## src/rtl/residual_buffer_ctrl_if.sv

```systemverilog
// -----------------------------------------------------------------------------
// residual_buffer_ctrl_if
// Groups the control, LPC-side, buffer-side and downstream handshake signals of
// one residual buffer sequencer.
//   slave  : controller side (drives the o* signals, receives the i* signals)
//   master : environment side (drives the i* signals, observes the o* signals)
// Signals:
//   iStart/iBlockLen/iAbort   block control
//   iResValid/iResidual       residual stream from the LPC stage
//   iDownReady                downstream coder backpressure
//   oBufReset/oBufValid/oBufEnable  buffer clear, write and read strobes
//   oDrainValid               buffer output valid toward the coder
//   oAbsSum/oCount            block statistics
//   oBusy/oDone/oError        status
// -----------------------------------------------------------------------------
interface residual_buffer_ctrl_if #(
   parameter int CNT_W  = 5,
   parameter int SUM_W  = 20,
   parameter int DATA_W = 16
);
   logic                     iStart;
   logic [CNT_W-1:0]         iBlockLen;
   logic                     iAbort;
   logic                     iResValid;
   logic signed [DATA_W-1:0] iResidual;
   logic                     iDownReady;
   logic                     oBufReset;
   logic                     oBufValid;
   logic                     oBufEnable;
   logic                     oDrainValid;
   logic [SUM_W-1:0]         oAbsSum;
   logic [CNT_W-1:0]         oCount;
   logic                     oBusy;
   logic                     oDone;
   logic                     oError;

   modport slave (
      input  iStart, iBlockLen, iAbort, iResValid, iResidual, iDownReady,
      output oBufReset, oBufValid, oBufEnable, oDrainValid,
             oAbsSum, oCount, oBusy, oDone, oError
   );

   modport master (
      output iStart, iBlockLen, iAbort, iResValid, iResidual, iDownReady,
      input  oBufReset, oBufValid, oBufEnable, oDrainValid,
             oAbsSum, oCount, oBusy, oDone, oError
   );
endinterface

```

## src/rtl/residual_buffer_ctrl.sv

```systemverilog
// -----------------------------------------------------------------------------
// residual_buffer_ctrl
// Sequencer for one residual buffer between the LPC residual generator and the
// Rice/entropy coder. Per block: clear the buffer, gate and count residual
// writes up to the programmed length while accumulating sum(|residual|), drain
// the buffer under downstream backpressure, then pulse completion.
// Ports:
//   iClock    system clock, rising edge
//   iReset_n  asynchronous active-low reset
//   bus       residual_buffer_ctrl_if.slave (control, LPC, buffer, downstream)
// -----------------------------------------------------------------------------
module residual_buffer_ctrl #(
   parameter int BLK_SIZE = 16,
   parameter int CNT_W    = 5,
   parameter int SUM_W    = 20,
   parameter int DATA_W   = 16
) (
   input  logic                    iClock,
   input  logic                    iReset_n,
   residual_buffer_ctrl_if.slave   bus
);

   localparam logic [CNT_W-1:0] LP_BLK = CNT_W'(BLK_SIZE);

   typedef enum logic [2:0] {
      S_IDLE  = 3'd0,
      S_CLEAR = 3'd1,
      S_FILL  = 3'd2,
      S_DRAIN = 3'd3,
      S_DONE  = 3'd4
   } state_t;

   state_t             r_state;
   logic [CNT_W-1:0]   r_len;
   logic [CNT_W-1:0]   r_count;
   logic [CNT_W-1:0]   r_rd_cnt;
   logic [SUM_W-1:0]   r_abs_sum;
   logic               r_abort;        // current CLEAR was entered by an abort
   logic               r_error;
   logic               r_drain_vld_p1;

   logic               w_wr;
   logic               w_rd;

   // Magnitude of a signed residual, one bit wider so |-2^(DATA_W-1)| is exact.
   function automatic logic [SUM_W-1:0] abs_ext(input logic signed [DATA_W-1:0] v);
      logic signed [DATA_W:0] w_ext;
      logic [DATA_W:0]        w_mag;
      w_ext = {v[DATA_W-1], v};
      w_mag = w_ext[DATA_W] ? $unsigned(-w_ext) : $unsigned(w_ext);
      return {{(SUM_W-DATA_W-1){1'b0}}, w_mag};
   endfunction

   // Abort wins over any write/read in the same cycle.
   always_comb begin
      w_wr = (r_state == S_FILL) && bus.iResValid && !bus.iAbort;
      w_rd = (r_state == S_DRAIN) && bus.iDownReady && (r_rd_cnt < r_len) && !bus.iAbort;
   end

   assign bus.oBufReset   = (r_state == S_CLEAR);
   assign bus.oBufValid   = w_wr;
   assign bus.oBufEnable  = w_rd;
   assign bus.oBusy       = (r_state != S_IDLE);
   assign bus.oDone       = (r_state == S_DONE) && !bus.iAbort;
   assign bus.oDrainValid = r_drain_vld_p1;
   assign bus.oAbsSum     = r_abs_sum;
   assign bus.oCount      = r_count;
   assign bus.oError      = r_error;

   always_ff @(posedge iClock or negedge iReset_n) begin
      if (!iReset_n) begin
         r_state        <= S_IDLE;
         r_len          <= '0;
         r_count        <= '0;
         r_rd_cnt       <= '0;
         r_abs_sum      <= '0;
         r_abort        <= 1'b0;
         r_error        <= 1'b0;
         r_drain_vld_p1 <= 1'b0;
      end else begin
         // p1: buffer output is valid one cycle after its read strobe
         r_drain_vld_p1 <= w_rd;

         if (bus.iAbort && (r_state != S_IDLE)) begin
            r_state <= S_CLEAR;
            r_abort <= 1'b1;
         end else begin
            case (r_state)
               S_IDLE: begin
                  if (bus.iStart) begin
                     if (bus.iBlockLen == '0) begin
                        r_error <= 1'b1;
                     end else begin
                        r_len   <= (bus.iBlockLen > LP_BLK) ? LP_BLK : bus.iBlockLen;
                        r_abort <= 1'b0;
                        r_state <= S_CLEAR;
                     end
                  end
               end
               S_CLEAR: begin
                  r_count   <= '0;
                  r_rd_cnt  <= '0;
                  r_abs_sum <= '0;
                  r_state   <= r_abort ? S_IDLE : S_FILL;
               end
               S_FILL: begin
                  if (w_wr) begin
                     r_count   <= r_count + CNT_W'(1);
                     r_abs_sum <= r_abs_sum + abs_ext(bus.iResidual);
                     if ((r_count + CNT_W'(1)) == r_len) r_state <= S_DRAIN;
                  end
               end
               S_DRAIN: begin
                  // Residuals arriving after the block is full are dropped.
                  if (bus.iResValid) r_error <= 1'b1;
                  if (w_rd) begin
                     r_rd_cnt <= r_rd_cnt + CNT_W'(1);
                     if ((r_rd_cnt + CNT_W'(1)) == r_len) r_state <= S_DONE;
                  end
               end
               S_DONE:  r_state <= S_IDLE;
               default: r_state <= S_IDLE;
            endcase
         end
      end
   end

endmodule

```

## src/flat_wrapper.sv

```systemverilog
// flat-port wrapper written by rule: the top's interface ports become plain ports
module residual_buffer_ctrl_flat 
#(
   parameter int BLK_SIZE = 16,
   parameter int CNT_W    = 5,
   parameter int SUM_W    = 20,
   parameter int DATA_W   = 16
)
  (iClock, iReset_n, bus_iStart, bus_iBlockLen, bus_iAbort, bus_iResValid, bus_iResidual, bus_iDownReady, bus_oBufReset, bus_oBufValid, bus_oBufEnable, bus_oDrainValid, bus_oAbsSum, bus_oCount, bus_oBusy, bus_oDone, bus_oError);
  residual_buffer_ctrl_if #(.CNT_W(CNT_W), .SUM_W(SUM_W), .DATA_W(DATA_W)) bus_i ();
  input  logic iClock;
  input  logic iReset_n;
  input wire logic [$bits(bus_i.iStart)-1:0] bus_iStart;
  input wire logic [$bits(bus_i.iBlockLen)-1:0] bus_iBlockLen;
  input wire logic [$bits(bus_i.iAbort)-1:0] bus_iAbort;
  input wire logic [$bits(bus_i.iResValid)-1:0] bus_iResValid;
  input wire logic [$bits(bus_i.iResidual)-1:0] bus_iResidual;
  input wire logic [$bits(bus_i.iDownReady)-1:0] bus_iDownReady;
  output wire logic [$bits(bus_i.oBufReset)-1:0] bus_oBufReset;
  output wire logic [$bits(bus_i.oBufValid)-1:0] bus_oBufValid;
  output wire logic [$bits(bus_i.oBufEnable)-1:0] bus_oBufEnable;
  output wire logic [$bits(bus_i.oDrainValid)-1:0] bus_oDrainValid;
  output wire logic [$bits(bus_i.oAbsSum)-1:0] bus_oAbsSum;
  output wire logic [$bits(bus_i.oCount)-1:0] bus_oCount;
  output wire logic [$bits(bus_i.oBusy)-1:0] bus_oBusy;
  output wire logic [$bits(bus_i.oDone)-1:0] bus_oDone;
  output wire logic [$bits(bus_i.oError)-1:0] bus_oError;
  assign bus_i.iStart = bus_iStart;
  assign bus_i.iBlockLen = bus_iBlockLen;
  assign bus_i.iAbort = bus_iAbort;
  assign bus_i.iResValid = bus_iResValid;
  assign bus_i.iResidual = bus_iResidual;
  assign bus_i.iDownReady = bus_iDownReady;
  assign bus_oBufReset = bus_i.oBufReset;
  assign bus_oBufValid = bus_i.oBufValid;
  assign bus_oBufEnable = bus_i.oBufEnable;
  assign bus_oDrainValid = bus_i.oDrainValid;
  assign bus_oAbsSum = bus_i.oAbsSum;
  assign bus_oCount = bus_i.oCount;
  assign bus_oBusy = bus_i.oBusy;
  assign bus_oDone = bus_i.oDone;
  assign bus_oError = bus_i.oError;
  residual_buffer_ctrl #(.BLK_SIZE(BLK_SIZE), .CNT_W(CNT_W), .SUM_W(SUM_W), .DATA_W(DATA_W)) u_core (.iClock(iClock), .iReset_n(iReset_n), .bus(bus_i));
endmodule
```

## config.mk

```make
export PLATFORM = ihp-sg13g2
export DESIGN_NAME = residual_buffer_ctrl_flat
export DESIGN_NICKNAME = d
export VERILOG_FILES = /design/src/rtl/residual_buffer_ctrl_if.sv /design/src/rtl/residual_buffer_ctrl.sv /design/src/flat_wrapper.sv
export SDC_FILE = /design/constraint.sdc
export NUM_CORES = 1
export LEC_CHECK = 0
export ABC_AREA = 1
export BUFFER_PORTS_ARGS = -buffer_cell sg13g2_buf_2
export CAP_MARGIN = 20
export CORE_ASPECT_RATIO = 0.7
export CORE_UTILIZATION = 55
export CTS_CLUSTER_SIZE = 5
export DETAILED_ROUTE_END_ITERATION = 10
export PLACE_DENSITY = 0.79
export SLEW_MARGIN = 20
export SYNTH_ARGS = -nofsm -noshare
export SYNTH_HDL_FRONTEND = slang
export SYNTH_SLANG_ARGS = --single-unit
```

## constraint.sdc

```tcl
create_clock -name iClock -period 2.4 [get_ports iClock]
set_clock_uncertainty 0.05 [all_clocks]
set_input_delay 0.12 -clock iClock [delete_from_list [all_inputs] [get_ports iClock]]
set_output_delay 0.12 -clock iClock [all_outputs]
set_load 0.05 [all_outputs]
```

### Word-level counts from Yosys, hierarchy flattened

Cells that the tools add are included.

* add/sub/neg operators: 4
* magnitude comparators: 2
* eq/ne operators: 18
* mux-type cells: 25
* bitwise operators: 2
* reduce and logical (&&, ||, !) cells: 22

Operators by type and width (count)
* one-hot mux 20 bit (2 select lines): 1
* 2-to-1 mux 3 bit: 7
* adder 20 x 17 -> 20 bit: 1
* 2-to-1 mux 20 bit: 1
* one-hot mux 5 bit (2 select lines): 2
* 2-to-1 mux 17 bit: 1
* negation 16 -> 17 bit: 1
* 2-to-1 mux 5 bit: 3
* one-hot mux 3 bit (4 select lines): 1
* adder 5 x 1 -> 5 bit, second input constant: 2
* == test 5 bit: 2
* nonzero test 2 bit: 5
* != test 3 x 2 -> 1 bit, second input constant: 3
* != test 3 bit, second input constant: 3
* AND reduction 3 bit: 3
* logical AND 1 bit: 7
* 2-to-1 mux 1 bit: 7
* == test 3 x 2 -> 1 bit, second input constant: 2
* != test 2 x 1 -> 1 bit, second input constant: 3
* != test 2 bit, second input constant: 3
* AND reduction 6 bit: 1
* greater-than comparator 5 bit, second input constant: 1
* logical NOT 5 bit: 1
* < comparator 5 bit: 1
* other kinds (10): 11

* bits in registers: 41
* bits of input ports: 27
* output and inout port bits: 32
* logic and storage cells: 81

### Logic depth before layout (Yosys ltp)

Gate-level depths: netlist (run 1).

* depth in word-level cells: 7
* mapped depth: 27
* depth with buffers taken out: 27

### Least setup slack after synthesis (run 1)

No wires, ideal clock.

* path type: reg-to-reg
* start point: reg u_core.r_abs_sum[0] (netlist: u_core.bus.oAbsSum[0])
* end point: reg u_core.r_abs_sum[19] (netlist: u_core.bus.oAbsSum[19])
* library setup time: 0.119 ns
* data arrival time: 1.892 ns
* required time: 2.231 ns
* slack: 0.339 ns
* stages on the path, launching flop included: 24
* buffers on the path: 0
* clock period less this slack: 2.061 ns
* path through: dfrbpq_1 -> nand2_1 -> inv_1 -> a21oi_1 -> o21ai_1 -> nand2_2 -> nand3_1 -> nand3_1 -> nand3_1 -> nand3_1 -> nand2_2 -> nand2_2 -> nand2_2 -> nand2_2 -> nand2_2 -> nand2_2 -> nand2_2 -> nand2_2 -> nand2_2 -> nand3_1 -> nor2b_2 -> nand2_2 -> nand2b_2 -> nor2b_2

* word-level cells in the longest chain between the ends: 3

RTL lines
* start, declared: RTL line residual_buffer_ctrl.sv:37 `logic [SUM_W-1:0] r_abs_sum;`
* start signal, assigned: RTL line residual_buffer_ctrl.sv:109 `r_abs_sum <= r_abs_sum + abs_ext(bus.iResidual);`
* adder 20 x 17 -> 20 bit: RTL line residual_buffer_ctrl.sv:109
* 2-to-1 mux 20 bit: RTL line residual_buffer_ctrl.sv:107 `if (w_wr) begin`
* one-hot mux 20 bit (2 select lines): RTL line residual_buffer_ctrl.sv:88 `case (r_state)`

No other way between the ends. The select of a mux whose other input is x is not followed.
A chain may end at the register's enable or synchronous reset.

### Worst setup path in the final report (run 1)

* start point: in bus_iResidual[0]
* end point: reg u_core.r_abs_sum[19] (netlist: u_core.bus.oAbsSum[19])

* word-level cells in the longest chain between the ends: 5

RTL lines
* start, declared: RTL line flat_wrapper.sv:17 `input wire logic [$bits(bus_i.iResidual)-1:0] bus_iResidual;`
* negation 16 -> 17 bit: RTL line residual_buffer_ctrl.sv:50 `w_mag = w_ext[DATA_W] ? $unsigned(-w_ext) : $unsigned(w_ext);`
* 2-to-1 mux 17 bit (*): RTL line residual_buffer_ctrl.sv:50
* adder 20 x 17 -> 20 bit (*): RTL line residual_buffer_ctrl.sv:109
* 2-to-1 mux 20 bit (*): RTL line residual_buffer_ctrl.sv:107
* one-hot mux 20 bit (2 select lines) (*): RTL line residual_buffer_ctrl.sv:88

Mark *: on every way between the ends. The rest lies on a longest branch, timed or not. The select of a mux whose other input is x is not followed.

==> impl_metrics.prom, run 1 <==
# TYPE chip_impl_metric gauge
chip_impl_metric{name="peakVddDrop",unit="µV"} 9541
chip_impl_metric{name="synth_cell_type_count",unit=""} 29
chip_impl_metric{name="die-area",unit="µm²"} 17520
chip_impl_info{name="rr_startpoint",value="u_core.bus.oAbsSum[0]"} 1
chip_impl_metric{name="post_synthesis_register_bit_count",unit=""} 41
chip_impl_metric{name="floorplan.rows",unit=""} 21
chip_impl_metric{name="place_congestion",unit=""} 0.4823
chip_impl_metric{name="synthesis.yosys.warnings",unit=""} 1
chip_impl_metric{name="tritoncts.num_buffers",unit=""} 9
chip_impl_metric{name="diodes",unit=""} 0
chip_impl_metric{name="dp_slack",unit="ns"} -0.02806
chip_impl_metric{name="groute.usage.overall",unit="%"} 7.892
chip_impl_info{name="r2r-end",value="u_core.bus.oAbsSum[19]"} 1
chip_impl_info{name="outcome",value="finished, final reports clean"} 1
chip_impl_metric{name="syn-mean-instance-area",unit="µm²"} 12.93
chip_impl_info{name="top_cells_by_area_in_the_synthesized_netlist",value="dfrbpq_1, nand2_1, o21ai_1"} 1
chip_impl_info{name="dominantRegCellSynth",value="dfrbpq_1"} 1
chip_impl_metric{name="syn_area",unit="µm²"} 5171
chip_impl_metric{name="die_y",unit="µm"} 116.1
chip_impl_metric{name="r2r_cells",unit=""} 23
chip_impl_info{name="crit_path_end_kind",value="flip-flop"} 1
chip_impl_info{name="timing.hold.worst.start",value="bus_iBlockLen[1]"} 1
chip_impl_metric{name="critical_path_required",unit="ns"} 2.46
chip_impl_metric{name="drt-total-wl",unit="µm"} 10060
chip_impl_metric{name="power_frac_comb",unit="%"} 40.7
chip_impl_info{name="synth.most_common_cell",value="nand2_1"} 1
chip_impl_metric{name="worst_slew_margin_rel",unit="%"} 87.79
chip_impl_info{name="top_family_by_delay_on_critical_path",value="simple AND/OR/NAND/NOR gates"} 1
chip_impl_metric{name="report.power.total",unit="mW"} 2.695
chip_impl_metric{name="clk-insertion-delay-late",unit="ns"} 0.22
chip_impl_info{name="timing.hold.worst.class",value="primary input to flip-flop"} 1
chip_impl_metric{name="fmaxAchievable",unit="MHz"} 453.9
chip_impl_metric{name="transition_at_the_pin_with_the_smallest_max_transition_slack",unit="ns"} 0.3063
chip_impl_metric{name="final_core_utilization",unit="%"} 65.04
chip_impl_info{name="synth_top_cell_by_area",value="dfrbpq_1"} 1
chip_impl_metric{name="worst_slack",unit="ns"} 0.1969
chip_impl_metric{name="routed_wire_length_per_instance",unit="µm"} 20.69
chip_impl_metric{name="timing.final.setup_violations",unit=""} 0
chip_impl_metric{name="cellLeakagePower",unit="nW"} 231.1
chip_impl_metric{name="layout.filler_cells",unit=""} 472
chip_impl_metric{name="via_count_of_the_routed_design",unit=""} 2693
chip_impl_metric{name="post-route-drc-count",unit=""} 0
chip_impl_metric{name="fin_crit_sh",unit="%"} 91.79
chip_impl_metric{name="grt_first_pass_wirelength",unit="µm"} 16160
chip_impl_metric{name="detailedRoute.firstIterationViolations",unit=""} 158
chip_impl_metric{name="first_global_vias",unit=""} 2700
chip_impl_metric{name="ctsLongestPathBuffers",unit=""} 2
chip_impl_metric{name="power_density",unit="nW/µm²"} 453.1
chip_impl_info{name="post_synth_most_frequent_cells",value="nand2_1, inv_1, o21ai_1, dfrbpq_1, nor2_1"} 1
chip_impl_metric{name="synth_cells",unit=""} 400
chip_impl_metric{name="netSwitchingPower",unit="mW"} 0.9973
chip_impl_metric{name="min_period",unit="ns"} 2.203
chip_impl_metric{name="path_clk_slew",unit="ns"} 0.04
chip_impl_metric{name="cp_max_fo",unit=""} 4
chip_impl_metric{name="grt_overflow_total",unit=""} 0
chip_impl_metric{name="grt_antenna_before_repair",unit=""} 0
chip_impl_metric{name="nNetsFinal",unit=""} 508
chip_impl_info{name="cts_root_buf",value="buf_4"} 1
chip_impl_metric{name="fanout_violations",unit=""} 0
chip_impl_metric{name="critical_path.max_stage_delay",unit="ns"} 0.17
chip_impl_metric{name="fp.dieW",unit="µm"} 150.9
chip_impl_metric{name="arrival",unit="ns"} 2.26
chip_impl_metric{name="worst-path-stages",unit=""} 25
chip_impl_info{name="path_class",value="primary input to flip-flop"} 1
chip_impl_metric{name="place_area",unit="µm²"} 5741
chip_impl_info{name="worst_setup_path_start_kind",value="primary input"} 1
chip_impl_metric{name="total_clock_sinks",unit=""} 41
chip_impl_metric{name="worstPathBufferInverterCount",unit=""} 1
chip_impl_metric{name="clock_power_share",unit="%"} 11.3
chip_impl_info{name="worst_hold_path.endpoint",value="u_core.r_len[1]"} 1
chip_impl_metric{name="hold_viol_final",unit=""} 0
chip_impl_metric{name="slew_violations",unit=""} 0
chip_impl_metric{name="grt_start_max_net_pins",unit=""} 9
chip_impl_info{name="tritoncts",value="done"} 1
chip_impl_metric{name="regToRegSetupSlack",unit="ns"} 0.29
chip_impl_metric{name="drv_cap",unit=""} 0
chip_impl_metric{name="layout-drive-gt1-share",unit="%"} 20.16
chip_impl_info{name="worst_path_most_repeated_cell",value="nand2_2"} 1
chip_impl_metric{name="synth_top_area_share",unit="%"} 38.84
chip_impl_metric{name="floorplan.initialDensity",unit="%"} 56.55
chip_impl_metric{name="post_drt_via_cell_ratio",unit=""} 5.541
chip_impl_metric{name="design.core.area",unit="µm²"} 9145
chip_impl_metric{name="dp_hpwl",unit="µm"} 8332
chip_impl_metric{name="tapCellCount",unit=""} 0
chip_impl_metric{name="cell_internal_pwr",unit="mW"} 1.697
chip_impl_metric{name="port-buffer-count",unit=""} 58
chip_impl_info{name="crit_path_top_delay_cell",value="nand3b_1"} 1
chip_impl_metric{name="cts_repair_resized_insts",unit=""} 0
chip_impl_metric{name="antenna_viol_nets_final",unit=""} 0
chip_impl_metric{name="synth_sequential_area_ratio",unit="%"} 38.84
chip_impl_metric{name="synth.net_count",unit=""} 427
chip_impl_metric{name="detail_route.first_pass.iterations",unit=""} 4
chip_impl_metric{name="htreeDepth",unit=""} 3
chip_impl_metric{name="share_seq_of_total_power",unit="%"} 48.0
chip_impl_metric{name="finish.instance_area",unit="µm²"} 5948
chip_impl_metric{name="io_pins",unit=""} 59
chip_impl_metric{name="areaGrowthSynthToFinish",unit="%"} 15.02
chip_impl_metric{name="hold_depth",unit=""} 3
chip_impl_metric{name="p_sw_share",unit="%"} 37.01
## worst min-delay path, delay by kind of cell
family,cells,cell delay [ns]
compound gates,1,0.04
buf+inv,1,0.06
simple gates,1,0.04
## power by group through the flow
stage	Combinational (mW)	Sequential, mW	Clock (mW)
global route	1.21	1.31	0.341
global placement	1.07	1.30	0
finish	1.10	1.29	0.305
CTS	1.09	1.30	0.311
detailed placement	1.09	1.31	0
floorplan	0.628	1.47	0
## cells in the final DEF, fill, tap and decap left out, drive strengths merged
| cell type | instances |
|---|---|
| o21ai | 44 |
| xnor2 | 24 |
| nor3 | 6 |
| nand3b | 6 |
| nand3 | 23 |
| dlygate4sd3 | 1 |
| xor2 | 9 |
| and3 | 1 |
| nor4 | 2 |
| dfrbpq | 41 |
| nor2b | 9 |
| inv | 67 |
| a22oi | 2 |
| a21o | 1 |
| or2 | 1 |
| nand2 | 84 |
| nand2b | 9 |
| and2 | 2 |
| buf | 83 |
| a21oi | 30 |
| nor2 | 38 |
| nand4 | 3 |
## cell type report
type / instances / area (µm²) / share of cell area [%]
multi-input combinational: 294 / 2774 / 46.64
sequential: 41 / 2009 / 33.77
timing repair buffer: 75 / 660.4 / 11.10
inverter: 60 / 335.7 / 5.644
clock buffer: 9 / 130.6 / 2.196
clock inverter: 7 / 38.10 / 0.6406
## metal layers
| layer | share of wire, % | wire length (µm) | track usage, % |
|---|---|---|---|
| Metal4 | 2.5 | 253 | 0 |
| Metal5 | 0 | 0 | 0 |
| Metal2 | 52 | 5213 | 18.48 |
| Metal3 | 46 | 4589 | 13.51 |
## through the flow
step | hold slack (ns) | TNS (ns) | std cells
2_1_floorplan | 0.1670 | 0 | 400
3_3_place_gp | 0.2240 | 0 | 466
3_5_place_dp | 0.2373 | -0.02806 | 466
4_1_cts | 0.008048 | 0 | 482
5_1_grt | 0.001156 | -0.004711 | 486
6_report | 0.01803 | 0 | 486
## worst max-delay path by stage
stage	slack, ns	end	startpoint
2_1_floorplan	0.34	u_core.bus.oAbsSum[19]	u_core.bus.oAbsSum[0]
3_3_place_gp	0.17	u_core.bus.oAbsSum[19]	bus_iResidual[0]
3_5_place_dp	-0.03	u_core.bus.oAbsSum[19]	bus_iResidual[0]
4_1_cts	0.22	u_core.bus.oAbsSum[19]	bus_iResidual[0]
5_1_grt	-0.005	u_core.bus.oAbsSum[19]	bus_iResidual[0]
6_report	0.20	u_core.bus.oAbsSum[19]	bus_iResidual[0]
## timing repair
action | CTS | global route
hold endpoints to repair | 0 | 1
endpoints found under the setup margin | 0 | 3
setup buffers | 0 | 3
hold buffers | 0 | 1
## cell families (layout without fill, tap and decap cells)
kind of cell           after synthesis  count (layout)  synth area share, %
AO/OA/AOI/OAI                       77              77                13.65
flip-flops                          41              41                38.84
buffers and inverters               65             151                7.509
AND/OR/NAND/NOR                    184             184                30.74
XOR/XNOR                            33              33                9.263
## registers in the layout, summed over array words and instances, names as in the netlist
| register | cells |
|---|---|
| u_core.r_rd_cnt | 5 |
| u_core.r_abort | 1 |
| u_core.r_state | 3 |
| u_core.bus.oAbsSum | 20 |
| u_core.r_len | 5 |
| u_core.bus.oDrainValid | 1 |
| u_core.bus.oCount | 5 |
| u_core.bus.oError | 1 |
Power figures use the tool's default switching activity.
==> inputs of run 2 (changes only) <==
--- a/config.mk
+++ b/config.mk
@@ -12,6 +12,7 @@
 export CORE_UTILIZATION = 55
 export CTS_CLUSTER_SIZE = 5
 export DETAILED_ROUTE_END_ITERATION = 10
+export MAX_ROUTING_LAYER = Metal4
 export PLACE_DENSITY = 0.79
 export SLEW_MARGIN = 20
 export SYNTH_ARGS = -nofsm -noshare
==> run 2 against run 1 <==
  * Sequential power about the same
  * Largest power group unchanged
  * Global-route usage is 3.0 points higher
  * Wire length grew 0.43%
  * Setup slack worse by 0.0079 ns
  * First-iteration DRC count shrank 3.8%
  * Critical endpoint unchanged
  * Sequential share of layout area stayed put
  * Clock power barely moved
  * Via count hardly changed
  * Cell area unchanged
  * Worst hold slack better by 0.0045 ns
==> impl_metrics.prom, run 2 (same netlist as run 1, synthesis figures left out) <==
# TYPE chip_impl_metric gauge
chip_impl_info{name="outcome",value="finished, final reports clean"} 1
chip_impl_metric{name="clk-insertion-delay-late",unit="ns"} 0.22
chip_impl_metric{name="finish.instance_area",unit="µm²"} 5948
chip_impl_info{name="crit_path_top_delay_cell",value="nand3b_1"} 1
chip_impl_metric{name="hold_viol_final",unit=""} 0
chip_impl_metric{name="port-buffer-count",unit=""} 58
chip_impl_metric{name="layout-drive-gt1-share",unit="%"} 20.16
chip_impl_metric{name="cellLeakagePower",unit="nW"} 231.1
chip_impl_metric{name="fp.dieW",unit="µm"} 150.9
chip_impl_metric{name="largest_register_ffs",unit=""} 20
chip_impl_info{name="worst_setup_path_start_kind",value="primary input"} 1
chip_impl_metric{name="arrival",unit="ns"} 2.27
chip_impl_metric{name="drt-total-wl",unit="µm"} 10100
chip_impl_info{name="cts_root_buf",value="buf_4"} 1
chip_impl_metric{name="design.core.area",unit="µm²"} 9145
chip_impl_metric{name="grt_first_pass_wirelength",unit="µm"} 16170
chip_impl_metric{name="report.power.total",unit="mW"} 2.695
chip_impl_metric{name="place_area",unit="µm²"} 5741
chip_impl_metric{name="die_y",unit="µm"} 116.1
chip_impl_metric{name="worst_slack",unit="ns"} 0.1890
chip_impl_metric{name="min_period",unit="ns"} 2.211
chip_impl_metric{name="transition_at_the_pin_with_the_smallest_max_transition_slack",unit="ns"} 0.3323
chip_impl_metric{name="setup-tns-final",unit="ns"} 0
chip_impl_info{name="crit_path_end_kind",value="flip-flop"} 1
chip_impl_info{name="layout.cells.most_common",value="nand2_1"} 1
chip_impl_metric{name="floorplan.rows",unit=""} 21
chip_impl_metric{name="cp_max_fo",unit=""} 4
chip_impl_metric{name="grt_start_max_net_pins",unit=""} 9
chip_impl_metric{name="io_pins",unit=""} 59
chip_impl_metric{name="placedCellCount",unit=""} 466
chip_impl_metric{name="path_clk_slew",unit="ns"} 0.04
chip_impl_info{name="worst_path_most_repeated_cell",value="nand2_2"} 1
chip_impl_metric{name="post_drt_via_cell_ratio",unit=""} 5.545
chip_impl_metric{name="htreeDepth",unit=""} 3
chip_impl_metric{name="grt_overflow_total",unit=""} 0
chip_impl_metric{name="register_area",unit="µm²"} 2009
chip_impl_metric{name="diodes",unit=""} 0
chip_impl_metric{name="timing.final.setup_violations",unit=""} 0
chip_impl_metric{name="layout.filler_cells",unit=""} 472
chip_impl_metric{name="fanout_violations",unit=""} 0
chip_impl_metric{name="fin_cells",unit=""} 486
chip_impl_info{name="tritoncts",value="done"} 1
chip_impl_metric{name="fin_hold_ws",unit="ns"} 0.02256
chip_impl_metric{name="tritoncts.num_buffers",unit=""} 9
chip_impl_metric{name="ctsLongestPathBuffers",unit=""} 2
chip_impl_metric{name="metal4_wirelength",unit="µm"} 246
chip_impl_metric{name="nNetsFinal",unit=""} 508
chip_impl_metric{name="final_core_utilization",unit="%"} 65.04
chip_impl_metric{name="wl_metal2",unit="µm"} 5244
chip_impl_metric{name="total_clock_sinks",unit=""} 41
chip_impl_metric{name="detail_route.first_pass.iterations",unit=""} 4
chip_impl_metric{name="areaGrowthSynthToFinish",unit="%"} 15.02
chip_impl_metric{name="die-area",unit="µm²"} 17520
chip_impl_metric{name="critical_path_required",unit="ns"} 2.46
chip_impl_info{name="path_class",value="primary input to flip-flop"} 1
chip_impl_metric{name="multi_input_area",unit="µm²"} 2774
chip_impl_metric{name="cts_repair_resized_insts",unit=""} 0
chip_impl_metric{name="peakVddDrop",unit="µV"} 9599
chip_impl_metric{name="fmaxAchievable",unit="MHz"} 452.3
chip_impl_metric{name="groute.usage.overall",unit="%"} 10.86
chip_impl_metric{name="first_global_vias",unit=""} 2733
chip_impl_metric{name="drv_cap",unit=""} 0
chip_impl_metric{name="dp_hpwl",unit="µm"} 8332
chip_impl_info{name="timing.hold.worst.class",value="primary input to flip-flop"} 1
chip_impl_metric{name="metal3_length",unit="µm"} 4608
chip_impl_metric{name="power_density",unit="nW/µm²"} 453.2
chip_impl_metric{name="grt_antenna_before_repair",unit=""} 0
chip_impl_info{name="top_library_cells_by_usage_in_the_layout_fill_and_taps_aside",value="nand2_1, inv_1, buf_2, o21ai_1, dfrbpq_1"} 1
chip_impl_metric{name="detailedRoute.firstIterationViolations",unit=""} 152
chip_impl_metric{name="antenna_viol_nets_final",unit=""} 0
chip_impl_metric{name="floorplan.initialDensity",unit="%"} 56.55
chip_impl_metric{name="tapCellCount",unit=""} 0
chip_impl_metric{name="dp_slack",unit="ns"} -0.02806
chip_impl_metric{name="via_count_of_the_routed_design",unit=""} 2695
chip_impl_metric{name="place_congestion",unit=""} 0.5956
chip_impl_metric{name="routed_wire_length_per_instance",unit="µm"} 20.78
chip_impl_metric{name="slew_violations",unit=""} 0
chip_impl_metric{name="worst_slew_margin_rel",unit="%"} 86.75
chip_impl_metric{name="fin_crit_sh",unit="%"} 92.12
chip_impl_metric{name="critical_path.max_stage_delay",unit="ns"} 0.17
chip_impl_metric{name="post-route-drc-count",unit=""} 0
chip_impl_info{name="uppermost_layer_routed",value="Metal4"} 1
## run 2: where the power goes
part	total (mW)	switching, mW	internal [mW]
Sequential	1.29	0.108	1.19
Combinational	1.10	0.734	0.365
Clock	0.303	0.157	0.146
Total	2.70	0.998	1.70
## run 2: cell type report
type	count	area share, %
Multi-Input combinational cell	294	46.64
Clock inverter	7	0.6406
Inverter	60	5.644
Clock buffer	9	2.196
Sequential cell	41	33.77
Timing Repair Buffer	75	11.10
## run 2: final timing paths
path                                       start                endpoint  slack, ns  depth (start not counted)
setup / recovery                bus_iResidual[0]  u_core.bus.oAbsSum[19]       0.19                         25
hold / removal                  bus_iBlockLen[1]         u_core.r_len[1]       0.02                          3
setup reg to reg           u_core.bus.oAbsSum[0]  u_core.bus.oAbsSum[19]       0.28                         23
hold reg to reg               u_core.r_rd_cnt[4]      u_core.r_rd_cnt[4]       0.25                          2
max in group asynchronous               iReset_n         u_core.r_len[4]       1.76                          3
min in group asynchronous               iReset_n       u_core.r_state[0]       0.07                          1
## run 2: what timing repair did
action,CTS,global route
setup endpoints to repair,0,3
hold endpoints to repair,0,1
setup buffers,0,3
hold buffers,0,1
## run 2: worst max-delay path: cells and delay by family
family / cells / cell delay [ns]
and+or+nand+nor: 22 / 1.79
AOI/OAI and AO/OA: 1 / 0.16
xor gates and xnor gates: 1 / 0.13
buffers and inverters: 1 / 0.08
## run 2: metal layers
metal / vias to the layer above / global-route usage [%]
Metal1: 1473 / -
Metal2: 1173 / 18.36
Metal3: 49 / 13.57
Metal4: 0 / 0
Metal5: - / -
